===== src/rtl/four_12_12_st0_tap_sched.sv =====
// Tap/bias row address scheduler for forward and error-update passes.
// A pass issues NTAP rows (stall-aware), then drains DRAIN cycles before done.
module four_12_12_st0_tap_sched #(
    parameter int NTAP  = 12,
    parameter int DRAIN = 5
) (
    input  logic       clk,
    input  logic       reset,
    input  logic       fwd_start,
    input  logic       err_start,
    input  logic       stall,
    output logic [4:0] tap_address,
    output logic       tap_enable,
    output logic       active_normal,
    output logic       active_start_d,
    output logic       error_update_first,
    output logic       error_update_latch,
    output logic [3:0] error_phase,
    output logic       busy,
    output logic       done,
    output logic       req_drop
);

    localparam int DW = (DRAIN > 1) ? $clog2(DRAIN) : 1;
    localparam logic [4:0]    LAST_ROW   = 5'(NTAP - 1);
    localparam logic [4:0]    ACC_BASE   = 5'(NTAP);
    localparam logic [3:0]    LAST_PHASE = 4'(NTAP - 1);
    localparam logic [DW-1:0] LAST_DRAIN = DW'(DRAIN - 1);

    typedef enum logic [2:0] {
        S_IDLE,
        S_FWD,
        S_ERR_FIRST,
        S_ERR,
        S_DRAIN
    } state_t;

    state_t        state_reg, state_next;
    logic [4:0]    row_reg, row_next;
    logic [DW-1:0] drain_reg, drain_next;
    logic [3:0]    phase_reg, phase_next;
    logic          fwd_pend_reg, fwd_pend_next;
    logic          err_pend_reg, err_pend_next;
    logic          drop_reg, drop_next;
    logic          err_pass_reg, err_pass_next;

    logic take_fwd;
    logic take_err;

    // Forward wins in IDLE; a losing error request stays in its pending flag.
    assign take_fwd = (state_reg == S_IDLE) && (fwd_start || fwd_pend_reg);
    assign take_err = (state_reg == S_IDLE) && !take_fwd && (err_start || err_pend_reg);

    always_ff @(posedge clk) begin
        if (reset) begin
            state_reg    <= S_IDLE;
            row_reg      <= '0;
            drain_reg    <= '0;
            phase_reg    <= '0;
            fwd_pend_reg <= 1'b0;
            err_pend_reg <= 1'b0;
            drop_reg     <= 1'b0;
            err_pass_reg <= 1'b0;
        end else begin
            state_reg    <= state_next;
            row_reg      <= row_next;
            drain_reg    <= drain_next;
            phase_reg    <= phase_next;
            fwd_pend_reg <= fwd_pend_next;
            err_pend_reg <= err_pend_next;
            drop_reg     <= drop_next;
            err_pass_reg <= err_pass_next;
        end
    end

    // Request bookkeeping: a start is either consumed by the pass leaving IDLE
    // or parked in a one-deep flag; a start landing on a full flag is lost.
    always_comb begin
        fwd_pend_next = take_fwd ? 1'b0 : (fwd_pend_reg | fwd_start);
        err_pend_next = take_err ? 1'b0 : (err_pend_reg | err_start);
        drop_next     = drop_reg
                      | (fwd_start & fwd_pend_reg)
                      | (err_start & err_pend_reg);
        err_pass_next = err_pass_reg;
        if (take_fwd) begin
            err_pass_next = 1'b0;
        end else if (take_err) begin
            err_pass_next = 1'b1;
        end
    end

    always_comb begin
        state_next         = state_reg;
        row_next           = row_reg;
        drain_next         = drain_reg;
        phase_next         = phase_reg;
        tap_address        = 5'd0;
        tap_enable         = 1'b0;
        active_normal      = 1'b0;
        active_start_d     = 1'b0;
        error_update_first = 1'b0;
        error_update_latch = 1'b0;
        done               = 1'b0;

        case (state_reg)
            S_IDLE: begin
                row_next   = 5'd0;
                drain_next = '0;
                if (take_fwd) begin
                    state_next = S_FWD;
                end else if (take_err) begin
                    state_next = S_ERR_FIRST;
                end
            end

            S_FWD: begin
                tap_address = row_reg;
                if (!stall) begin
                    active_normal  = 1'b1;
                    active_start_d = (row_reg == 5'd0);
                    if (row_reg == LAST_ROW) begin
                        row_next   = 5'd0;
                        drain_next = '0;
                        state_next = S_DRAIN;
                    end else begin
                        row_next = row_reg + 5'd1;
                    end
                end
            end

            // Accumulator row read; issued regardless of stall.
            S_ERR_FIRST: begin
                error_update_first = 1'b1;
                active_normal      = 1'b1;
                tap_address        = ACC_BASE + {1'b0, phase_reg};
                row_next           = 5'd0;
                state_next         = S_ERR;
            end

            S_ERR: begin
                tap_address = row_reg;
                if (!stall) begin
                    active_normal      = 1'b1;
                    tap_enable         = 1'b1;
                    error_update_latch = 1'b1;
                    if (row_reg == LAST_ROW) begin
                        row_next   = 5'd0;
                        drain_next = '0;
                        state_next = S_DRAIN;
                    end else begin
                        row_next = row_reg + 5'd1;
                    end
                end
            end

            S_DRAIN: begin
                if (drain_reg == LAST_DRAIN) begin
                    done       = 1'b1;
                    drain_next = '0;
                    state_next = S_IDLE;
                    if (err_pass_reg) begin
                        phase_next = (phase_reg == LAST_PHASE) ? 4'd0 : phase_reg + 4'd1;
                    end
                end else begin
                    drain_next = drain_reg + 1'b1;
                end
            end

            default: begin
                state_next = S_IDLE;
            end
        endcase
    end

    assign busy        = (state_reg != S_IDLE);
    assign error_phase = phase_reg;
    assign req_drop    = drop_reg;

endmodule


===== config.mk =====
export PLATFORM = ihp-sg13g2
export DESIGN_NAME = four_12_12_st0_tap_sched
export DESIGN_NICKNAME = d
export VERILOG_FILES = /design/src/rtl/four_12_12_st0_tap_sched.sv
export SDC_FILE = /design/constraint.sdc
export NUM_CORES = 1
export LEC_CHECK = 0
export BUFFER_PORTS_ARGS = -buffer_cell sg13g2_buf_1
export CORE_AREA = 20 20 83 86
export CTS_CLUSTER_SIZE = 7
export DETAILED_ROUTE_END_ITERATION = 7
export DIE_AREA = 0 0 103 106
export MAX_ROUTING_LAYER = Metal4
export PLACE_DENSITY = 0.77
export SYNTH_ARGS = -nofsm -noshare
export SYNTH_HDL_FRONTEND = slang
export SYNTH_SLANG_ARGS = --single-unit

===== constraint.sdc =====
create_clock -name clk -period 3.27 [get_ports clk]
set_input_delay 0.327 -clock clk [delete_from_list [all_inputs] [get_ports clk]]
set_output_delay 0.327 -clock clk [all_outputs]
set_load 0.02 [all_outputs]

==> results.ini, run 1 <==
[status]
outcome=completed

[layout]
final_common_cell=buf_1
multi_input_area_um2=1010
design_area_um2=2380
largest_register_ffs=5
fillCellCount=211
diodes=0
mostFrequentLayoutCells=buf_1, nor2_1, dfrbpq_1, tiehi, nor3_1
finalNetCount=187
drive_above_1_share=0.0497
final_util=0.630
area_growth_pct=14.5
ff_latch_area_um2=931

[drt]
drt_pass1_iterations=4
route.metal4.wl_um=108
ant_nets=0
vias=1016
drc_errors=0
drt-total-wl_um=3810
drt-metal2-wl_um=2190
drt-initial-drc-count=92
wl_metal3_um=1510
drt-wirelength-per-cell_um=21.0
viasPerCell=5.61

[floorplan]
die_y_um=106
tapCellCount=0
rows=16
core_region_area_um2=3770
die-width_um=103
initial_utilization=0.550
dieArea_um2=10900
io_pins=22

[cts]
cts.sinks=19
cts.path.max_buffers=2
cts-root-buf=buf_2
cts_resized=0
cts_setup_buffers=0
cts_max_level=2
clk_latency_ps=190
cts_tree=built
postCtsHoldBufs=0
cts_buffers=5
cts.clk_slew.worst_paths_ps=60

[synthesis]
synth_comb_area_leader=simple AND/OR/NAND/NOR gates
syn_area_um2=2080
yosysWarnings=1
ys_ff_latch=19
synthMuxAreaShare=0.00873
synth-compound-area-share=0.125
synth-seq-area-share=0.448
yosys.area_share.xor_xnor=0.0489
synth_flop_cell=dfrbpq_1
ys_types=31
synthCells=136
syn_area_per_cell_um2=15.3
synth-simple-area-share=0.304

[sta]
drv_slew=0
skew_ps=9.35
finalSetupTns_ps=0
drv_fanout=0
hold_slack_ps=319
fmaxAchievable_mhz=682
finalHoldViolations=0
post-route-min-period_ps=1470
max_slew_margin=0.878
setup_viol=0
rsz0062_at_grt=false
tightestPinTransition_ps=307
fin_crit_sh=0.448

[worst_setup_path]
endpoint_kind=primary output
path_max_fanout=7
timing.rr.end=error_phase[2]
cpLargestDelayFamily=buffers and inverters
crit_arrival_ps=1140
slowest_stage=dfrbpq_1
cpPeakStageDelay_ps=240
cp-start-kind=flip-flop
path_cells=buf_1 -> buf_1 -> nor2b_1 -> a22oi_1 -> nor2_1 -> buf_1
critPathRequiredTime_ps=2940
worst-path-buf-inv=3
ff2ff_setup_slack_ps=2050
worst-r2r-cell-count=5
crit_path_frequent_cell=buf_1
reg2reg_from=drain_reg[2]
path_class=flip-flop to primary output

[global_route]
antenna_found_initial=0
track_usage=0.0743
grt_max_degree=9
grt-ovfl-total=0
grt_first_pass_wirelength_um=6340
grt_pass1_vias=1044

[place]
place_area_um2=2330
dp_hpwl_um=3110
io_buffers=21
gp_congestion=0.628

[power]
seq_power_share=0.698
switching_share=0.204
p_int_mw=0.377
p_per_area_nw_per_um2=199
ir_drop_mv=1.70
p_leak_nw=92.3
switchingPower_mw=0.0967
pwr-share-clk=0.165
comb_power_share=0.136

[min_path]
hold_path_depth=2
worstHoldEndpoint=req_drop
hp-class=flip-flop to flip-flop
worstHoldStart=req_drop

[flow_run]
drv_cap=0

metal layers:
metal   track usage  up-vias  part of all wire
Metal2        0.154      436              0.58
Metal5            -        -                 0
Metal1            -      558                 -
Metal3       0.0708       22              0.40
Metal4            0        0             0.028
cell type report:
type | instances | area share
clock inverters | 1 | 0.00229
tie cells | 19 | 0.0580
flip-flops and latches | 19 | 0.391
repair buffers | 29 | 0.0885
clock buffers | 5 | 0.0191
inverters | 7 | 0.0160
multi-input cells | 101 | 0.425
stage by stage:
step | setup WS [ps] | std cells | power [mW]
after floorplan | 1920 | 154 | 0.386
after global placement | 1940 | 175 | 0.398
after detailed placement | 1890 | 175 | 0.400
after CTS | 1790 | 181 | 0.478
after global routing | 1710 | 181 | 0.494
final | 1800 | 181 | 0.474
how the worst max path moves through the flow:
stage	endpoint	slack (ps)	cells after the start	from
2_1_floorplan	tap_enable	1920	4	state_reg[2]
3_5_place_dp	drain_reg[1]	1890	6	stall
5_1_grt	tap_address[3]	1710	6	state_reg[0]
6_report	tap_address[3]	1800	6	state_reg[0]
4_1_cts	tap_address[0]	1790	6	state_reg[0]
3_3_place_gp	drain_reg[0]	1940	6	stall
synth_stat cells, types with 2 or more instances:
cell type	instances	area, µm²
xnor2_1	2	29.0
nand2b_1	4	36.3
inv_1	7	38.1
nand3b_1	3	38.1
o21ai_1	2	18.1
nor4_1	3	32.7
buf_1	6	43.5
nand2_1	8	58.1
nor2_1	21	152
or4_1	2	29.0
nand3_1	5	45.4
a22oi_1	7	75.9
nor2b_1	5	45.4
dfrbpq_1	19	931
xor2_1	5	72.6
buf_8	2	47.2
a21oi_1	9	81.6
a221oi_1	3	43.5
nor3_1	10	90.7
a21o_1	2	25.4
worst register-to-register path, stage delays in order (launching register included):
cell and delay, ps:
dfrbpq_1 220, nor2b_1 170, and4_2 240, nand4_1 190
mux2_1 170, nor2b_1 90
power groups by stage:
stage          sequential, mW  clock, mW  combinational [mW]
2_1_floorplan           0.334          0              0.0521
3_3_place_gp            0.336          0              0.0625
3_5_place_dp            0.336          0              0.0639
4_1_cts                 0.331     0.0833              0.0640
5_1_grt                 0.331     0.0908              0.0722
6_report                0.331     0.0784              0.0645
logic make-up after synthesis:
kind of cell,Yosys count
buffers and inverters,15
AOI/OAI and AO/OA,24
and+or+nand+nor,69
muxes,1
other,1
xor gates and xnor gates,7
DFF,19
(Power assumes the default switching activity.)
==> run 2, diff against run 1 <==
--- a/config.mk
+++ b/config.mk
@@ -6,12 +6,12 @@
 export NUM_CORES = 1
 export LEC_CHECK = 0
 export BUFFER_PORTS_ARGS = -buffer_cell sg13g2_buf_1
-export CORE_AREA = 20 20 83 86
+export CORE_MARGIN = 20
+export CORE_UTILIZATION = 50
 export CTS_CLUSTER_SIZE = 7
 export DETAILED_ROUTE_END_ITERATION = 7
-export DIE_AREA = 0 0 103 106
 export MAX_ROUTING_LAYER = Metal4
-export PLACE_DENSITY = 0.77
+export PLACE_DENSITY = 0.76
 export SYNTH_ARGS = -nofsm -noshare
 export SYNTH_HDL_FRONTEND = slang
 export SYNTH_SLANG_ARGS = --single-unit
==> constraint.sdc (replaced) <==
create_clock -name clk -period 1.2 [get_ports clk]
set_input_delay 0.12 -clock clk [delete_from_list [all_inputs] [get_ports clk]]
set_output_delay 0.12 -clock clk [all_outputs]
set_load 0.02 [all_outputs]
==> results.ini, run 2 (synthesis results as in run 1) <==
[sta]
finalHoldViolations=0  ; unchanged
fin_crit_sh=0.933
worst_slack_ps=80.5  ; -1720 ps
tightestPinTransition_ps=255  ; -51.2 ps
drv_slew=0  ; unchanged
skew_ps=4.33  ; -5.02 ps
drv_fanout=0  ; unchanged
fmaxAchievable_mhz=893
setup_viol=0  ; unchanged
hold_slack_ps=127  ; -193 ps
max_slew_margin=0.898  ; +0.0204
post-route-min-period_ps=1120

[cts]
cts_setup_buffers=0  ; unchanged
cts.sinks=19  ; unchanged
cts_max_level=2  ; unchanged
cts-root-buf=buf_2
cts.clk_slew.worst_paths_ps=50  ; about the same
cts_buffers=5  ; unchanged
clk_latency_ps=190  ; about the same
cts.path.max_buffers=2  ; unchanged
cts_tree=built

[floorplan]
core_region_area_um2=3860  ; +2.3%
rows=16  ; unchanged
tapCellCount=0  ; unchanged
die-width_um=104  ; +1.4%
dieArea_um2=10900  ; about the same
die_y_um=104  ; -1.5%
initial_utilization=0.538  ; -0.0124
io_pins=22  ; unchanged

[worst_setup_path]
cpLargestDelayFamily=simple AND/OR/NAND/NOR gates
path_max_fanout=4  ; -3
worst-path-buf-inv=0  ; -3
ff2ff_setup_slack_ps=80  ; -1970 ps
cpPeakStageDelay_ps=210  ; -30 ps
endpoint_kind=flip-flop
worst-r2r-cell-count=5  ; unchanged
critPathRequiredTime_ps=1260  ; -1680 ps
reg2reg_from=drain_reg[2]
crit_arrival_ps=1180  ; +40 ps
path_class=flip-flop to flip-flop
cp-start-kind=flip-flop
timing.rr.end=error_phase[3]
path_cells=nor2b_2 -> and4_2 -> nand4_1 -> or3_1 -> a21oi_1
slowest_stage=dfrbpq_1

[global_route]
grt-ovfl-total=0  ; unchanged
antenna_found_initial=0  ; unchanged
grt_pass1_vias=1079  ; +3.4%
track_usage=0.0769  ; +0.00254
grt_max_degree=9  ; unchanged
grt_first_pass_wirelength_um=6470  ; +2.0%

[power]
p_leak_nw=87.7  ; -5.0%
ir_drop_mv=3.48  ; +100%
p_per_area_nw_per_um2=525  ; +160%
finalPower_mw=1.32  ; +180%

[drt]
wl_metal3_um=1600  ; +6.0%
drc_errors=0  ; unchanged
drt-initial-drc-count=76  ; -17%
vias=1109  ; +9.2%
drt-wirelength-per-cell_um=20.7  ; -1.6%
drt_pass1_iterations=4  ; unchanged
route.metal4.wl_um=107  ; -0.93%
ant_nets=0  ; unchanged
viasPerCell=5.78  ; +2.9%
drt-total-wl_um=3970  ; +4.3%
drt-metal2-wl_um=2270  ; +3.5%

[min_path]
hp-class=input pin to flip-flop
hold_path_depth=2  ; unchanged
worstHoldEndpoint=drain_reg[2]
worstHoldStart=reset

[place]
dp.cells=186  ; +6.3%
gp_congestion=0.616  ; -2.0%
io_buffers=21  ; unchanged
dp_hpwl_um=3210  ; +3.4%
dp_slack_ps=50.4  ; -1840 ps

[layout]
finalNetCount=198  ; +5.9%
area_growth_pct=21.1
largest_register_ffs=5  ; unchanged
fin_cells=192  ; +6.1%
final_common_cell=buf_1
ff_latch_area_um2=931  ; unchanged
mostFrequentLayoutCells=buf_1, nor2_1, dfrbpq_1, tiehi, buf_2
multi_input_area_um2=1050  ; +3.9%
drive_above_1_share=0.115  ; +0.0649
diodes=0  ; unchanged
fillCellCount=229  ; +8.5%

[status]
outcome=completed

[flow_run]
drv_cap=0  ; unchanged

run 2: cell type report:
class,count,share of cell area
tie cells,19,0.0548
flip-flops and latches,19,0.370
clock inverters,1,0.00216
clock buffers,5,0.0180
multi-input cells,101,0.417
inverters,7,0.0151
repair buffers,40,0.123
run 2: repair_timing:
action	in CTS	in global routing
hold endpoints to repair	0	0
hold buffers	0	0
pin swaps	0	2
gates resized for setup	1	13
endpoints found under the setup margin	2	11
run 2: worst max-delay path by stage:
stage	from	end	slack, ps	cells past startpoint
floorplan	state_reg[0]	error_phase[2]	50	6
global placement	drain_reg[2]	error_phase[2]	90	5
detailed placement	drain_reg[2]	error_phase[3]	50	5
CTS	state_reg[0]	tap_address[2]	20	6
global route	state_reg[1]	active_start_d	-4	5
finish	drain_reg[2]	error_phase[3]	80	5
run 2: per-stage QoR:
stage,area (µm²),util,TNS (ps)
after floorplan,2210,-,0
after CTS,2460,0.637,0
final,2520,0.652,0
after detailed placement,2410,0.624,0
after global routing,2520,0.652,-3.82
after global placement,2410,0.624,0
run 2: worst register-to-register path: cells and delay by family, from the launching register on:
family	cells	stage delay [ps]
AND/OR/NAND/NOR	4	680
flip-flops	1	210
AO/OA/AOI/OAI	1	90
run 2: metal layers:
layer / share of wire / up-vias / GRT usage
Metal5: 0 / - / -
Metal4: 0.027 / 0 / 0
Metal3: 0.40 / 33 / 0.0750
Metal2: 0.57 / 496 / 0.156
Metal1: - / 580 / -
run 2: power breakdown:
group	total, mW	switching [mW]	internal [mW]
Clock	0.216	0.131	0.0852
Sequential	0.899	0.0138	0.885
Combinational	0.207	0.129	0.0776
==> run 3, diff against run 2 <==
--- a/config.mk
+++ b/config.mk
@@ -7,11 +7,13 @@
 export LEC_CHECK = 0
 export BUFFER_PORTS_ARGS = -buffer_cell sg13g2_buf_1
 export CORE_MARGIN = 20
-export CORE_UTILIZATION = 50
+export CORE_UTILIZATION = 45
+export CTS_BUF_LIST = sg13g2_buf_4
 export CTS_CLUSTER_SIZE = 7
 export DETAILED_ROUTE_END_ITERATION = 7
+export HOLD_SLACK_MARGIN = 0.05
 export MAX_ROUTING_LAYER = Metal4
-export PLACE_DENSITY = 0.76
+export PLACE_DENSITY = 0.7
 export SYNTH_ARGS = -nofsm -noshare
 export SYNTH_HDL_FRONTEND = slang
 export SYNTH_SLANG_ARGS = --single-unit
==> results.ini, run 3 (synthesis results as in run 1) <==
[power]
pwr-share-clk=0.211  ; +0.048
p_int_mw=1.11  ; +6.1%
p_per_area_nw_per_um2=554  ; +5.5%
seq_power_share=0.651  ; -0.029
switchingPower_mw=0.274  ; +0.19%
ir_drop_mv=5.11  ; +47%
p_leak_nw=122  ; +39%
switching_share=0.198  ; -0.00923
comb_power_share=0.138  ; -0.019

[worst_setup_path]
crit_path_start=drain_reg[2]
path_cells=nor2b_2 -> and4_2 -> nand4_1 -> mux2_1 -> nor2b_1
cpPeakStageDelay_ps=210  ; about the same
worst-r2r-cell-count=5  ; unchanged
reg2reg_from=drain_reg[2]
path_max_fanout=4  ; unchanged
ff2ff_setup_slack_ps=80  ; about the same
crit_end=error_phase[2]
critPathRequiredTime_ps=1260  ; about the same
cp-start-kind=flip-flop
endpoint_kind=flip-flop
path_class=flip-flop to flip-flop
slowest_stage=dfrbpq_1
crit_arrival_ps=1190  ; about the same
timing.rr.end=error_phase[2]

[cts]
cts.path.max_buffers=2  ; unchanged
cts_max_level=2  ; unchanged
cts.clk_slew.worst_paths_ps=40  ; about the same
cts_buffers=5  ; unchanged
cts-root-buf=buf_4
cts_tree=built
cts.sinks=19  ; unchanged
clk_latency_ps=180  ; about the same

[layout]
diodes=0  ; unchanged
largest_register_ffs=5  ; unchanged
fin_cells=191  ; -0.52%
area_growth_pct=20.3
final_util=0.575  ; -0.0769
finalNetCount=197  ; -0.51%
drive_above_1_share=0.0890  ; -0.0256
final_common_cell=buf_1
mostFrequentLayoutCells=buf_1, nor2_1, dfrbpq_1, tiehi

[global_route]
grt_max_degree=9  ; unchanged
grt_pass1_vias=1043  ; -3.3%
track_usage=0.0691  ; -0.00778
antenna_found_initial=0  ; unchanged
grt_first_pass_wirelength_um=6280  ; -2.9%
grt-ovfl-total=0  ; unchanged

[drt]
drt-wirelength-per-cell_um=20.5  ; -0.82%
drt_pass1_iterations=4  ; unchanged
ant_nets=0  ; unchanged
viasPerCell=5.50  ; -4.8%
drc_errors=0  ; unchanged
drt-initial-drc-count=100  ; +32%
vias=1050  ; -5.3%
drt-total-wl_um=3920  ; -1.3%

[floorplan]
die-width_um=108  ; +3.3%
dieArea_um2=11700  ; +6.8%
rows=17  ; +1
tapCellCount=0  ; unchanged
io_pins=22  ; unchanged
initial_utilization=0.478  ; -0.0604
core_region_area_um2=4350  ; +13%
die_y_um=108  ; +3.3%

[sta]
drv_fanout=0  ; unchanged
tightestPinTransition_ps=187  ; -68.7 ps
setup_viol=0  ; unchanged
skew_ps=4.01  ; -0.325 ps
fin_crit_sh=0.937  ; +0.00356
drv_slew=0  ; unchanged
finalSetupTns_ps=0  ; unchanged
hold_slack_ps=149  ; +22.6 ps
finalHoldViolations=0  ; unchanged
max_slew_margin=0.925  ; +0.0274
post-route-min-period_ps=1120  ; +4.27 ps
fmaxAchievable_mhz=890  ; -0.38%

[status]
outcome=completed

[place]
dp_hpwl_um=3210  ; about the same
io_buffers=21  ; unchanged
gp_congestion=0.593  ; -3.7%
dp.cells=182  ; -2.2%

[min_path]
hp-class=input pin to flip-flop

[flow_run]
drv_cap=0  ; unchanged

-- run 3: cell types whose count changed in the layout (fill, tap and decap cells not counted), sizes merged --
cell  previous run  this run
buf             45        44
-- run 3: power groups by stage --
stage / Combinational [mW] / Sequential [mW] / Clock (mW)
2_1_floorplan: 0.142 / 0.911 / 0
3_3_place_gp: 0.181 / 0.912 / 0
3_5_place_dp: 0.185 / 0.913 / 0
4_1_cts: 0.187 / 0.902 / 0.309
5_1_grt: 0.213 / 0.904 / 0.332
6_report: 0.192 / 0.902 / 0.292
-- run 3: worst min path at each step --
stage	startpoint	endpoint	slack, ps	depth (start not counted)
6_report	reset	drain_reg[0]	150	2
2_1_floorplan	fwd_start	fwd_pend_reg	260	2
4_1_cts	reset	drain_reg[0]	140	2
3_5_place_dp	req_drop	req_drop	320	2
3_3_place_gp	req_drop	req_drop	310	2
5_1_grt	reset	drain_reg[0]	160	2
-- run 3: metrics by stage --
step / setup slack, ps / power (mW) / cell area [µm²]
final: 76.2 / 1.39 / 2500
after global routing: -3.21 / 1.45 / 2500
after CTS: 7.77 / 1.40 / 2460
after detailed placement: 31.7 / 1.10 / 2380
after global placement: 94.1 / 1.09 / 2380
after floorplan: 50.1 / 1.05 / 2210
-- run 3: area by class of cell --
class                   count  area [µm²]
flip-flops and latches     19         931
repair buffers             39         294
clock inverters             1        5.44
inverters                   7        38.1
tie cells                  19         138
multi-input cells         101        1020
fillers                   259        1850
clock buffers               5        72.6
-- run 3: critical path, delay by kind of cell (launching register included) --
family           cells  cell delay (ps)
flip-flops           1              210
AND/OR/NAND/NOR      4              600
multiplexers         1              180
-- run 3: per-layer routing --
layer	global-route usage	vias to the layer above	wire [µm]
Metal5	-	-	0
Metal1	-	581	-
Metal3	0.0693	29	1520
Metal4	0	0	81
Metal2	0.138	440	2320
-- run 3: timing repair --
action                                  4_1_cts  5_1_grt
endpoints found under the hold margin         0        0
pin swaps                                     0        3
setup buffers                                 0        3
resized for setup                             1        6
hold buffers                                  0        0
endpoints found under the setup margin        1       13
